## src/rtl/hazard_sequencer.sv

```systemverilog
// Stall/flush sequencer for the 5-stage pipeline.
// Registered FSM state plus saturating stall and redirect counters.
module hazard_sequencer #(
  parameter int REG_W = 5,
  parameter int CNT_W = 16
) (
  input  logic             CLK,
  input  logic             RST,
  input  logic             ihit,
  input  logic             dhit,
  input  logic             dmem_req_EX_MEM,
  input  logic             load_ID_EX,
  input  logic             WEN_ID_EX,
  input  logic [REG_W-1:0] reg_wr_ID_EX,
  input  logic [REG_W-1:0] rs_IF_ID,
  input  logic [REG_W-1:0] rt_IF_ID,
  input  logic             uses_rt_IF_ID,
  input  logic             redirect_MEM,
  input  logic             halt_MEM_WB,
  output logic             pc_en,
  output logic             IF_ID_en,
  output logic             ID_EX_en,
  output logic             EX_MEM_en,
  output logic             MEM_WB_en,
  output logic             IF_ID_flush,
  output logic             ID_EX_flush,
  output logic             EX_MEM_flush,
  output logic             halt_out,
  output logic [1:0]       state,
  output logic [CNT_W-1:0] stall_cycles,
  output logic [CNT_W-1:0] redirects
);

  typedef enum logic [1:0] {
    RUN     = 2'd0,
    LDSTALL = 2'd1,
    DWAIT   = 2'd2,
    HALT    = 2'd3
  } state_t;

  state_t           r_state;
  state_t           w_next;
  logic             r_halt;
  logic [CNT_W-1:0] r_stall;
  logic [CNT_W-1:0] r_redir;

  logic w_dstall;
  logic w_hit_rs;
  logic w_hit_rt;
  logic w_lu;
  logic w_redir_take;
  logic w_stall_inc;

  assign w_dstall = dmem_req_EX_MEM & ~dhit;
  assign w_hit_rs = reg_wr_ID_EX == rs_IF_ID;
  assign w_hit_rt = uses_rt_IF_ID &
                    (reg_wr_ID_EX == rt_IF_ID);
  assign w_lu     = load_ID_EX & WEN_ID_EX &
                    (reg_wr_ID_EX != '0) &
                    (w_hit_rs | w_hit_rt);

  always_comb begin
    pc_en        = 1'b0;
    IF_ID_en     = 1'b0;
    ID_EX_en     = 1'b0;
    EX_MEM_en    = 1'b0;
    MEM_WB_en    = 1'b0;
    IF_ID_flush  = 1'b0;
    ID_EX_flush  = 1'b0;
    EX_MEM_flush = 1'b0;
    w_redir_take = 1'b0;
    w_next       = r_state;
    if (RST) begin
      w_next = RUN;
    end else if (r_state == HALT) begin
      w_next = HALT;
    end else if (w_dstall) begin
      w_next = DWAIT;
    end else if (halt_MEM_WB) begin
      MEM_WB_en = 1'b1;
      w_next    = HALT;
    end else if (redirect_MEM) begin
      pc_en        = 1'b1;
      MEM_WB_en    = 1'b1;
      IF_ID_flush  = 1'b1;
      ID_EX_flush  = 1'b1;
      EX_MEM_flush = 1'b1;
      w_redir_take = 1'b1;
      w_next       = RUN;
    end else if (w_lu && r_state == RUN) begin
      ID_EX_flush = 1'b1;
      EX_MEM_en   = 1'b1;
      MEM_WB_en   = 1'b1;
      w_next      = LDSTALL;
    end else if (!ihit) begin
      IF_ID_flush = 1'b1;
      ID_EX_en    = 1'b1;
      EX_MEM_en   = 1'b1;
      MEM_WB_en   = 1'b1;
      w_next      = RUN;
    end else begin
      pc_en     = 1'b1;
      IF_ID_en  = 1'b1;
      ID_EX_en  = 1'b1;
      EX_MEM_en = 1'b1;
      MEM_WB_en = 1'b1;
      w_next    = RUN;
    end
  end

  // A redirect always advances the PC, so it never counts as a stall.
  assign w_stall_inc = !RST && r_state != HALT &&
                       !pc_en && !w_redir_take;

  always_ff @(posedge CLK) begin
    if (RST) begin
      r_state <= RUN;
      r_halt  <= 1'b0;
      r_stall <= '0;
      r_redir <= '0;
    end else begin
      r_state <= w_next;
      if (w_next == HALT)
        r_halt <= 1'b1;
      if (w_stall_inc && r_stall != '1)
        r_stall <= r_stall + 1'b1;
      if (w_redir_take && r_redir != '1)
        r_redir <= r_redir + 1'b1;
    end
  end

  assign state        = r_state;
  assign halt_out     = r_halt;
  assign stall_cycles = r_stall;
  assign redirects    = r_redir;

endmodule
```

## config.mk

```make
export PLATFORM = ihp-sg13g2
export DESIGN_NAME = hazard_sequencer
export DESIGN_NICKNAME = d
export VERILOG_FILES = /design/src/rtl/hazard_sequencer.sv
export SDC_FILE = /design/constraint.sdc
export NUM_CORES = 1
export LEC_CHECK = 0
export BUFFER_PORTS_ARGS = -buffer_cell sg13g2_buf_2
export CAP_MARGIN = 15
export CORE_ASPECT_RATIO = 0.7
export CORE_MARGIN = 30
export CORE_UTILIZATION = 53
export DETAILED_ROUTE_END_ITERATION = 16
export PLACE_DENSITY = 0.82
export SLEW_MARGIN = 20
export SYNTH_ARGS = -nofsm -noshare
export SYNTH_HDL_FRONTEND = slang
export SYNTH_SLANG_ARGS = --single-unit
```

## constraint.sdc

```tcl
create_clock -name CLK -period 2.4 [get_ports CLK]
set_input_delay 0.72 -clock CLK [delete_from_list [all_inputs] [get_ports CLK]]
set_output_delay 0.72 -clock CLK [all_outputs]
set_load 0.005 [all_outputs]
```

==> flow_summary.ini, run 1 <==
[floorplan]
dieArea_mm2 = 0.02105
initial_core_util_pct = 55.24
die_h_um = 130.7
die_x_um = 161.1
row_count = 18
well_tap_count = 0
num_io_pins = 68
core-area_mm2 = 0.006858

[run_status]
status = complete, no violations

[yosys]
ys_warn_count = 1
ys_seq_area_share_pct = 45.26
yosys.cell_types.count = 31
avgSynthCellArea_um2 = 15.28
ys_ff_latch = 35
synth_compound_area_share_pct = 10.25
synth_ff_type = dfrbpq_1
synth_comb_area_leader = simple AND/OR/NAND/NOR gates
synth_mux_area_share_pct = 1.916
synth_xor_area_share_pct = 8.046
synth_area_mm2 = 0.003788
synthSimpleGateAreaFrac_pct = 29.41
netlist_instances = 248

[sta]
tightest_slew_ns = 0.3458
hold_viol_final = 0
clock.fmax_mhz = 430.4
rsz0062_at_grt = false
finalClockSkew_ns = 0.005405
drv_fanout = 0
finalSetupTns_ns = 0
setup_viol = 0
layout_min_cycle_time_ns = 2.323
finalCritPeriodShare_pct = 96.81
final_max_slew_viol_count = 0
slew_headroom_pct = 86.21

[clock_tree]
cts_buffer_depth = 2
cts_made_buffers = 9
htreeDepth = 3
cts_tree = built
cts_sinks = 35
root_buffer = buf_4
clk_pin_slew_worst_paths_ns = 0.04
clk_latency_ns = 0.22
ctsHoldBuffers = 0

[global_route]
grt_pass1_wl_mm = 13.16
grt_overflow = 0
grt_max_degree = 9
grt_antenna_before_repair = 0
grt_pass1_vias = 2008
grt_util_all_layers_pct = 5.536

[cells_and_area]
fin_cells = 366
layout-drive-gt1-share_pct = 23.22
final_common_cell = buf_2
antenna_cells = 0
area_growth_pct = 27.68
nets = 388
layout_common_cells = buf_2 (68), nor2_1 (39), dfrbpq_1 (35), tiehi (35), inv_1 (27)

[setup_path]
critPathMaxFanout = 4
critPathLaunchType = primary input
crit_arrival_ns = 1.60
ff2ff_path_depth = 7
cp-end-kind = output pin
worstSetupPathType = primary input to output pin
required_ns = 1.68

[routing]
vias = 1949
drt_iter0_markers = 124
wl_metal4_um = 68
drc = 0
route.metal3.wl_mm = 4.180
wl_mm = 8.485
antenna_left = 0
firstDrtPassIters = 4
vias_per_cell = 5.325
wl_metal2_mm = 4.236
post_drt_wl_per_cell_um = 23.18

[worst_hold_path]
hold_path_class = register to register
whs_path_depth = 2

[power]
powerDensity_mw_per_mm2 = 242.8
peakVddDrop_mv = 1.729
p_leak_nw = 148.5

[run]
cap_viol_max_count = 0

[placement]
hpwl_mm = 7.094
gp_congestion = 0.5855
dpl.cell_count = 352
port_buffers = 67
## through the flow
stage | instance area, µm² | setup WS, ns | total power, mW | utilization (%) | hold WS (ns)
3_3_place_gp | 4658 | 0.1202 | 0.8948 | 67.91 | 0.3052
2_1_floorplan | 4035 | 0.2803 | 0.8568 | - | 0.2887
3_5_place_dp | 4658 | 0.004549 | 0.8978 | 67.91 | 0.3159
6_report | 4837 | 0.07660 | 1.175 | 70.53 | 0.3316
5_1_grt | 4837 | 0.003934 | 1.218 | 70.53 | 0.3483
4_1_cts | 4826 | 0.05242 | 1.182 | 70.37 | 0.3301
## synth_stat cells (2+ instances only)
library cell  instances  area (µm²)
nand3_1              20       181.4
nand2b_1              2       18.14
nor4_1                5       54.43
and2_1                7       63.50
nor3_1               11       99.79
o21ai_1               5       45.36
xor2_1                9       130.6
nand2_1               8       58.06
nor2b_1               3       27.22
a221oi_1              3       43.55
xnor2_1              12       174.2
or4_1                 2       29.03
and4_1                6       87.09
nand4_1              11       119.8
buf_1                 6       43.55
nor2_1               40       290.3
a21o_1               12       152.4
mux2_1                4       72.58
a21oi_1              15       136.1
inv_1                22       119.8
dfrbpq_1             35        1715
## worst paths after layout
path / from / end / slack (ns)
max: reg_wr_ID_EX[0] / IF_ID_flush / 0.08
min: redirects[8] / redirects[8] / 0.33
max reg2reg: stall_cycles[0] / stall_cycles[1] / 0.81
min reg2reg: redirects[8] / redirects[8] / 0.33
## critical path, stage by stage
cell	delay, ns
buf_2	0.08
xor2_1	0.11
nor4_2	0.18
a22oi_1	0.12
nor2_2	0.12
nor3_1	0.06
or2_2	0.13
buf_2	0.08
## per-layer routing
layer	vias to the layer above	global-route usage, %	part of all wire, %
Metal1	1079	-	-
Metal2	848	12.88	50
Metal3	22	9.596	49
Metal4	0	0	0.80
Metal5	-	0	0
## kinds of logic (layout without fill, tap and decap cells)
kind of cell	Yosys count	in the layout
buf+inv	30	114
xor+xnor	21	21
mux	4	4
other cells	1	35
flops	35	35
compound gates	36	36
simple gates	121	121
## timing repair
item	CTS	global route
setup buffers	0	0
endpoints found under the hold margin	0	0
pin swaps	0	2
resized for setup	1	2
setup endpoints to repair	1	3
cloned	0	0
## report_power, final
| group | internal [mW] | switching, mW |
|---|---|---|
| clock network | 0.143 | 0.140 |
| logic | 0.0376 | 0.0508 |
| registers | 0.797 | 0.00600 |
| total | 0.978 | 0.197 |
## layout make-up
cell class                      instances  area [µm²]
Inverter                               22       119.8
Clock buffer                            9       130.6
Sequential cell                        35        1715
Fill cell                             328        2021
Tie cell                               35       254.0
Timing Repair Buffer                   78       689.5
Clock inverter                          5       27.22
Multi-Input combinational cell        182        1901
## sequential cells by signal, indices dropped and copies added, names as in the netlist
register and flops:
redirects 16, halt_out 1, state 2, stall_cycles 16
(Power assumes the default switching activity.)
==> inputs of run 2 (changes only) <==
- CORE_MARGIN: 30 -> unset
==> run 2 against run 1 <==
  * Total power is 0.71% lower
  * Register-to-register slack lost 0.07 ns
  * Flip-flop and latch count unchanged
  * Critical path depth unchanged
  * Clock skew decreased by 0.0029 ns
  * Largest cell class unchanged
  * Highest routed layer unchanged
==> flow_summary.ini, run 2 (synthesis gave the netlist of run 1 again) <==
[run_status]
status = complete, no violations

[cells_and_area]
layout_common_cells = buf_2 (68), nor2_1 (39), dfrbpq_1 (35), tiehi (35), inv_1 (27)
fill_cells = 337
final_util_pct = 70.60
nets = 388
layout-drive-gt1-share_pct = 22.68
regArea_mm2 = 0.001715
fin_cells = 366
multiInputGateArea_mm2 = 0.001883
antenna_cells = 0
area_growth_pct = 27.20
final_common_cell = buf_2

[routing]
vias_per_cell = 5.314
firstDrtPassIters = 4
drc = 0
route.metal3.wl_mm = 3.583
post_drt_wl_per_cell_um = 20.16
vias = 1945
wl_metal4_um = 49
wl_mm = 7.378
antenna_left = 0
drt_iter0_markers = 97
wl_metal2_mm = 3.745

[setup_path]
cp-end-kind = output pin
worstSetupPathType = primary input to output pin
crit_arrival_ns = 1.59
required_ns = 1.68
critPathMaxFanout = 4
cp-startpoint = reg_wr_ID_EX[0]
critPathLaunchType = primary input
r2r_start = stall_cycles[0]

[global_route]
grt_util_all_layers_pct = 7.291
grt_max_degree = 9
grt_pass1_wl_mm = 11.95
grt_pass1_vias = 2058
grt_overflow = 0
grt_antenna_before_repair = 0

[worst_hold_path]
min_from = halt_out
hold_path_class = register to register

[sta]
finalSetupTns_ns = 0
finalCritPeriodShare_pct = 96.20
rsz0062_at_grt = false
fin_hold_ws_ns = 0.3204
layout_min_cycle_time_ns = 2.309
tightest_slew_ns = 0.3658
final_max_slew_viol_count = 0
setup_viol = 0
hold_viol_final = 0
finalClockSkew_ns = 0.002457
clock.fmax_mhz = 433.1
slew_headroom_pct = 85.41
drv_fanout = 0

[clock_tree]
clk_latency_ns = 0.22
cts_sinks = 35
cts_setup_buffers = 0
cts_tree = built
cts_resized = 0
root_buffer = buf_4
ctsHoldBuffers = 0
cts_buffer_depth = 2
htreeDepth = 3
cts_made_buffers = 9
clk_pin_slew_worst_paths_ns = 0.04

[floorplan]
core-area_mm2 = 0.006826
dieArea_mm2 = 0.01439
well_tap_count = 0
initial_core_util_pct = 55.50
row_count = 18
die_h_um = 105.7
die_x_um = 136.1
num_io_pins = 68

[power]
p_leak_nw = 147.1
peakVddDrop_mv = 2.629
powerDensity_mw_per_mm2 = 242.0

[placement]
port_buffers = 67
hpwl_mm = 6.103
gp_congestion = 0.4743
dpl.cell_count = 352

[run]
cap_viol_max_count = 0
-- run 2: changes by cell type in the layout (fill, tap and decap cells not counted) --
cell and delta:
nor3_1 +1, nor4_2 -1, nor3_2 -1, nor4_1 +1
-- run 2: stage by stage --
step | instance area (µm²) | power (mW) | setup WS, ns
floorplan | 4035 | 0.8568 | 0.2803
global placement | 4658 | 0.8937 | 0.1289
detailed placement | 4658 | 0.8958 | 0.06286
CTS | 4815 | 1.174 | 0.06484
global route | 4819 | 1.213 | 0.004124
finish | 4819 | 1.166 | 0.09119
-- run 2: path summary, 6_finish.rpt --
path                                   endpoint  slack, ns  cells after the start
worst min-delay path                   halt_out       0.32                      2
worst max-delay path                IF_ID_flush       0.09                      8
worst min register to register         halt_out       0.32                      2
worst max register to register  stall_cycles[1]       0.74                      8
-- run 2: critical path: stages --
cell	delay, ns
buf_2	0.07
xor2_1	0.11
nor4_1	0.17
a22oi_1	0.13
nor2_2	0.12
nor3_1	0.05
or2_2	0.13
buf_2	0.08
-- run 2: cell type report --
type | instances | area share [%]
clock inverter | 5 | 0.5648
clock buffer | 9 | 2.711
sequential | 35 | 35.58
tie | 35 | 5.271
inverter | 22 | 2.485
timing repair buffer | 78 | 14.31
multi-input combinational | 182 | 39.08
-- run 2: layer usage --
| metal | global-route usage [%] | part of all wire, % | up-vias |
|---|---|---|---|
| Metal3 | 12.76 | 49 | 16 |
| Metal2 | 16.83 | 51 | 842 |
| Metal5 | 0 | 0 | - |
| Metal4 | 0 | 0.66 | 0 |
| Metal1 | - | - | 1087 |
-- run 2: where the power goes --
part,switching (mW),internal [mW]
Combinational,0.0480,0.0373
Clock,0.135,0.143
Sequential,0.00582,0.797
Total,0.188,0.978
==> inputs of run 3 (changes only) <==
- SETUP_SLACK_MARGIN: unset -> 0.4
==> run 3 against run 2 <==
  * Critical path type unchanged
  * Non-clock buffer count increased by 59
  * Final area increased by 17%
  * Routed wire length increased by 55%
  * Clock power increased by 6%
  * Flip-flop and latch count unchanged
  * First-iteration DRC count increased by 91%
  * Sequential power about the same
  * Die area unchanged
==> flow_summary.ini, run 3 (synthesis gave the netlist of run 1 again) <==
[run_status]
status = complete, no violations

[setup_path]
crit_arrival_ns = 1.66
cp-end-kind = output pin
critPathMaxFanout = 4
critPathLaunchType = primary input
worstSetupPathType = primary input to output pin
required_ns = 1.68
ff2ff_path_depth = 8

[power]
p_leak_nw = 121.6
power.clock.fraction_pct = 23.7
peakVddDrop_mv = 2.440
p_sw_mw = 0.2315
powerDensity_mw_per_mm2 = 221.8
switching_share_pct = 18.52
power_frac_seq_pct = 64.3
p_total_mw = 1.250
comb_power_share_pct = 12.1
internal_power_mw = 1.018

[clock_tree]
clk_pin_slew_worst_paths_ns = 0.04
root_buffer = buf_4
clk_latency_ns = 0.23
htreeDepth = 3
ctsHoldBuffers = 0
cts_buffer_depth = 2
cts_sinks = 35
cts_tree = built
cts_made_buffers = 9

[sta]
slew_headroom_pct = 85.17
layout_setup_ws_ns = 0.02115
layout_min_cycle_time_ns = 2.379
tightest_slew_ns = 0.3718
finalSetupTns_ns = 0
final_max_slew_viol_count = 0
finalCritPeriodShare_pct = 99.12
finalClockSkew_ns = 0.01007
hold_viol_final = 0
clock.fmax_mhz = 420.4
rsz0062_at_grt = true
setup_viol = 0
drv_fanout = 0

[routing]
route.metal3.wl_mm = 4.425
post_drt_wl_per_cell_um = 26.98
drt_iter0_markers = 185
vias_per_cell = 6.021
wl_metal4_mm = 1.433
wl_mm = 11.47
antenna_left = 0
wl_metal2_mm = 5.580
firstDrtPassIters = 4
drc = 0
vias = 2559

[floorplan]
well_tap_count = 0
num_io_pins = 68
core-area_mm2 = 0.006826
initial_core_util_pct = 55.50
die_x_um = 136.1
die_h_um = 105.7
row_count = 18
dieArea_mm2 = 0.01439

[cells_and_area]
final_common_cell = buf_2
nets = 447
area_growth_pct = 48.75
fin_cells = 425
final_area_mm2 = 0.005636
multiInputGateArea_mm2 = 0.001952
antenna_cells = 0
regArea_mm2 = 0.001715
fill_cells = 237
layout-drive-gt1-share_pct = 26.12
layout_common_cells = buf_2 (72), buf_1 (52), nor2_1 (36)

[global_route]
grt_antenna_before_repair = 0
grt_pass1_wl_mm = 15.72
grt_util_all_layers_pct = 9.915
grt_max_degree = 9
grt_overflow = 0
grt_pass1_vias = 2368

[placement]
port_buffers = 67
dpl.cell_count = 352
dp_worst_setup_slack_ns = 0.1172
dpl-instance-area_mm2 = 0.004659
hpwl_mm = 6.446
gp_congestion = 0.4905

[worst_hold_path]
whs_path_depth = 2
hold_path_class = register to register

[run]
cap_viol_max_count = 0
[run 3: metrics by stage]
step	hold slack [ns]	utilization, %
2_1_floorplan	0.2887	-
3_3_place_gp	0.3020	68.26
3_5_place_dp	0.3019	68.26
4_1_cts	0.3187	77.72
5_1_grt	0.3537	82.56
6_report	0.3153	82.56
[run 3: timing repair]
item | in CTS | in global routing
pin swaps | 7 | 21
endpoints found under the setup margin | 7 | 26
gates cloned | 0 | 0
gates resized for setup | 15 | 30
setup buffers | 42 | 17
[run 3: power by group through the flow]
stage / sequential [mW] / combinational (mW) / clock (mW)
after floorplan: 0.811 / 0.0459 / 0
after global placement: 0.812 / 0.0810 / 0
after detailed placement: 0.812 / 0.0835 / 0
after CTS: 0.803 / 0.110 / 0.296
after global routing: 0.803 / 0.160 / 0.327
final: 0.803 / 0.151 / 0.296
[run 3: critical path, stage by stage]
cell,delay (ns)
buf_2,0.06
nand2_1,0.06
nor3_1,0.21
nand2_1,0.16
nor2_2,0.16
nor2_1,0.08
a21o_1,0.13
buf_2,0.08
[run 3: layout make-up]
cell class | count | share of cell area (%)
multi-input combinational | 182 | 34.64
sequential | 35 | 30.42
timing repair buffer | 137 | 25.50
tie | 35 | 4.507
clock buffer | 9 | 2.318
inverter | 22 | 2.125
clock inverter | 5 | 0.4829
[run 3: final timing paths]
kind / slack (ns) / from / to
worst max-delay path: 0.02 / WEN_ID_EX / pc_en
worst min-delay path: 0.32 / redirects[15] / redirects[15]
worst max register to register: 0.76 / state[1] / redirects[5]
worst min register to register: 0.32 / redirects[15] / redirects[15]
[run 3: metal layers]
layer / track usage (%) / share of wire, %
Metal2: 26.05 / 49
Metal3: 13.98 / 39
Metal5: 0 / 0.25
Metal4: 1.252 / 12
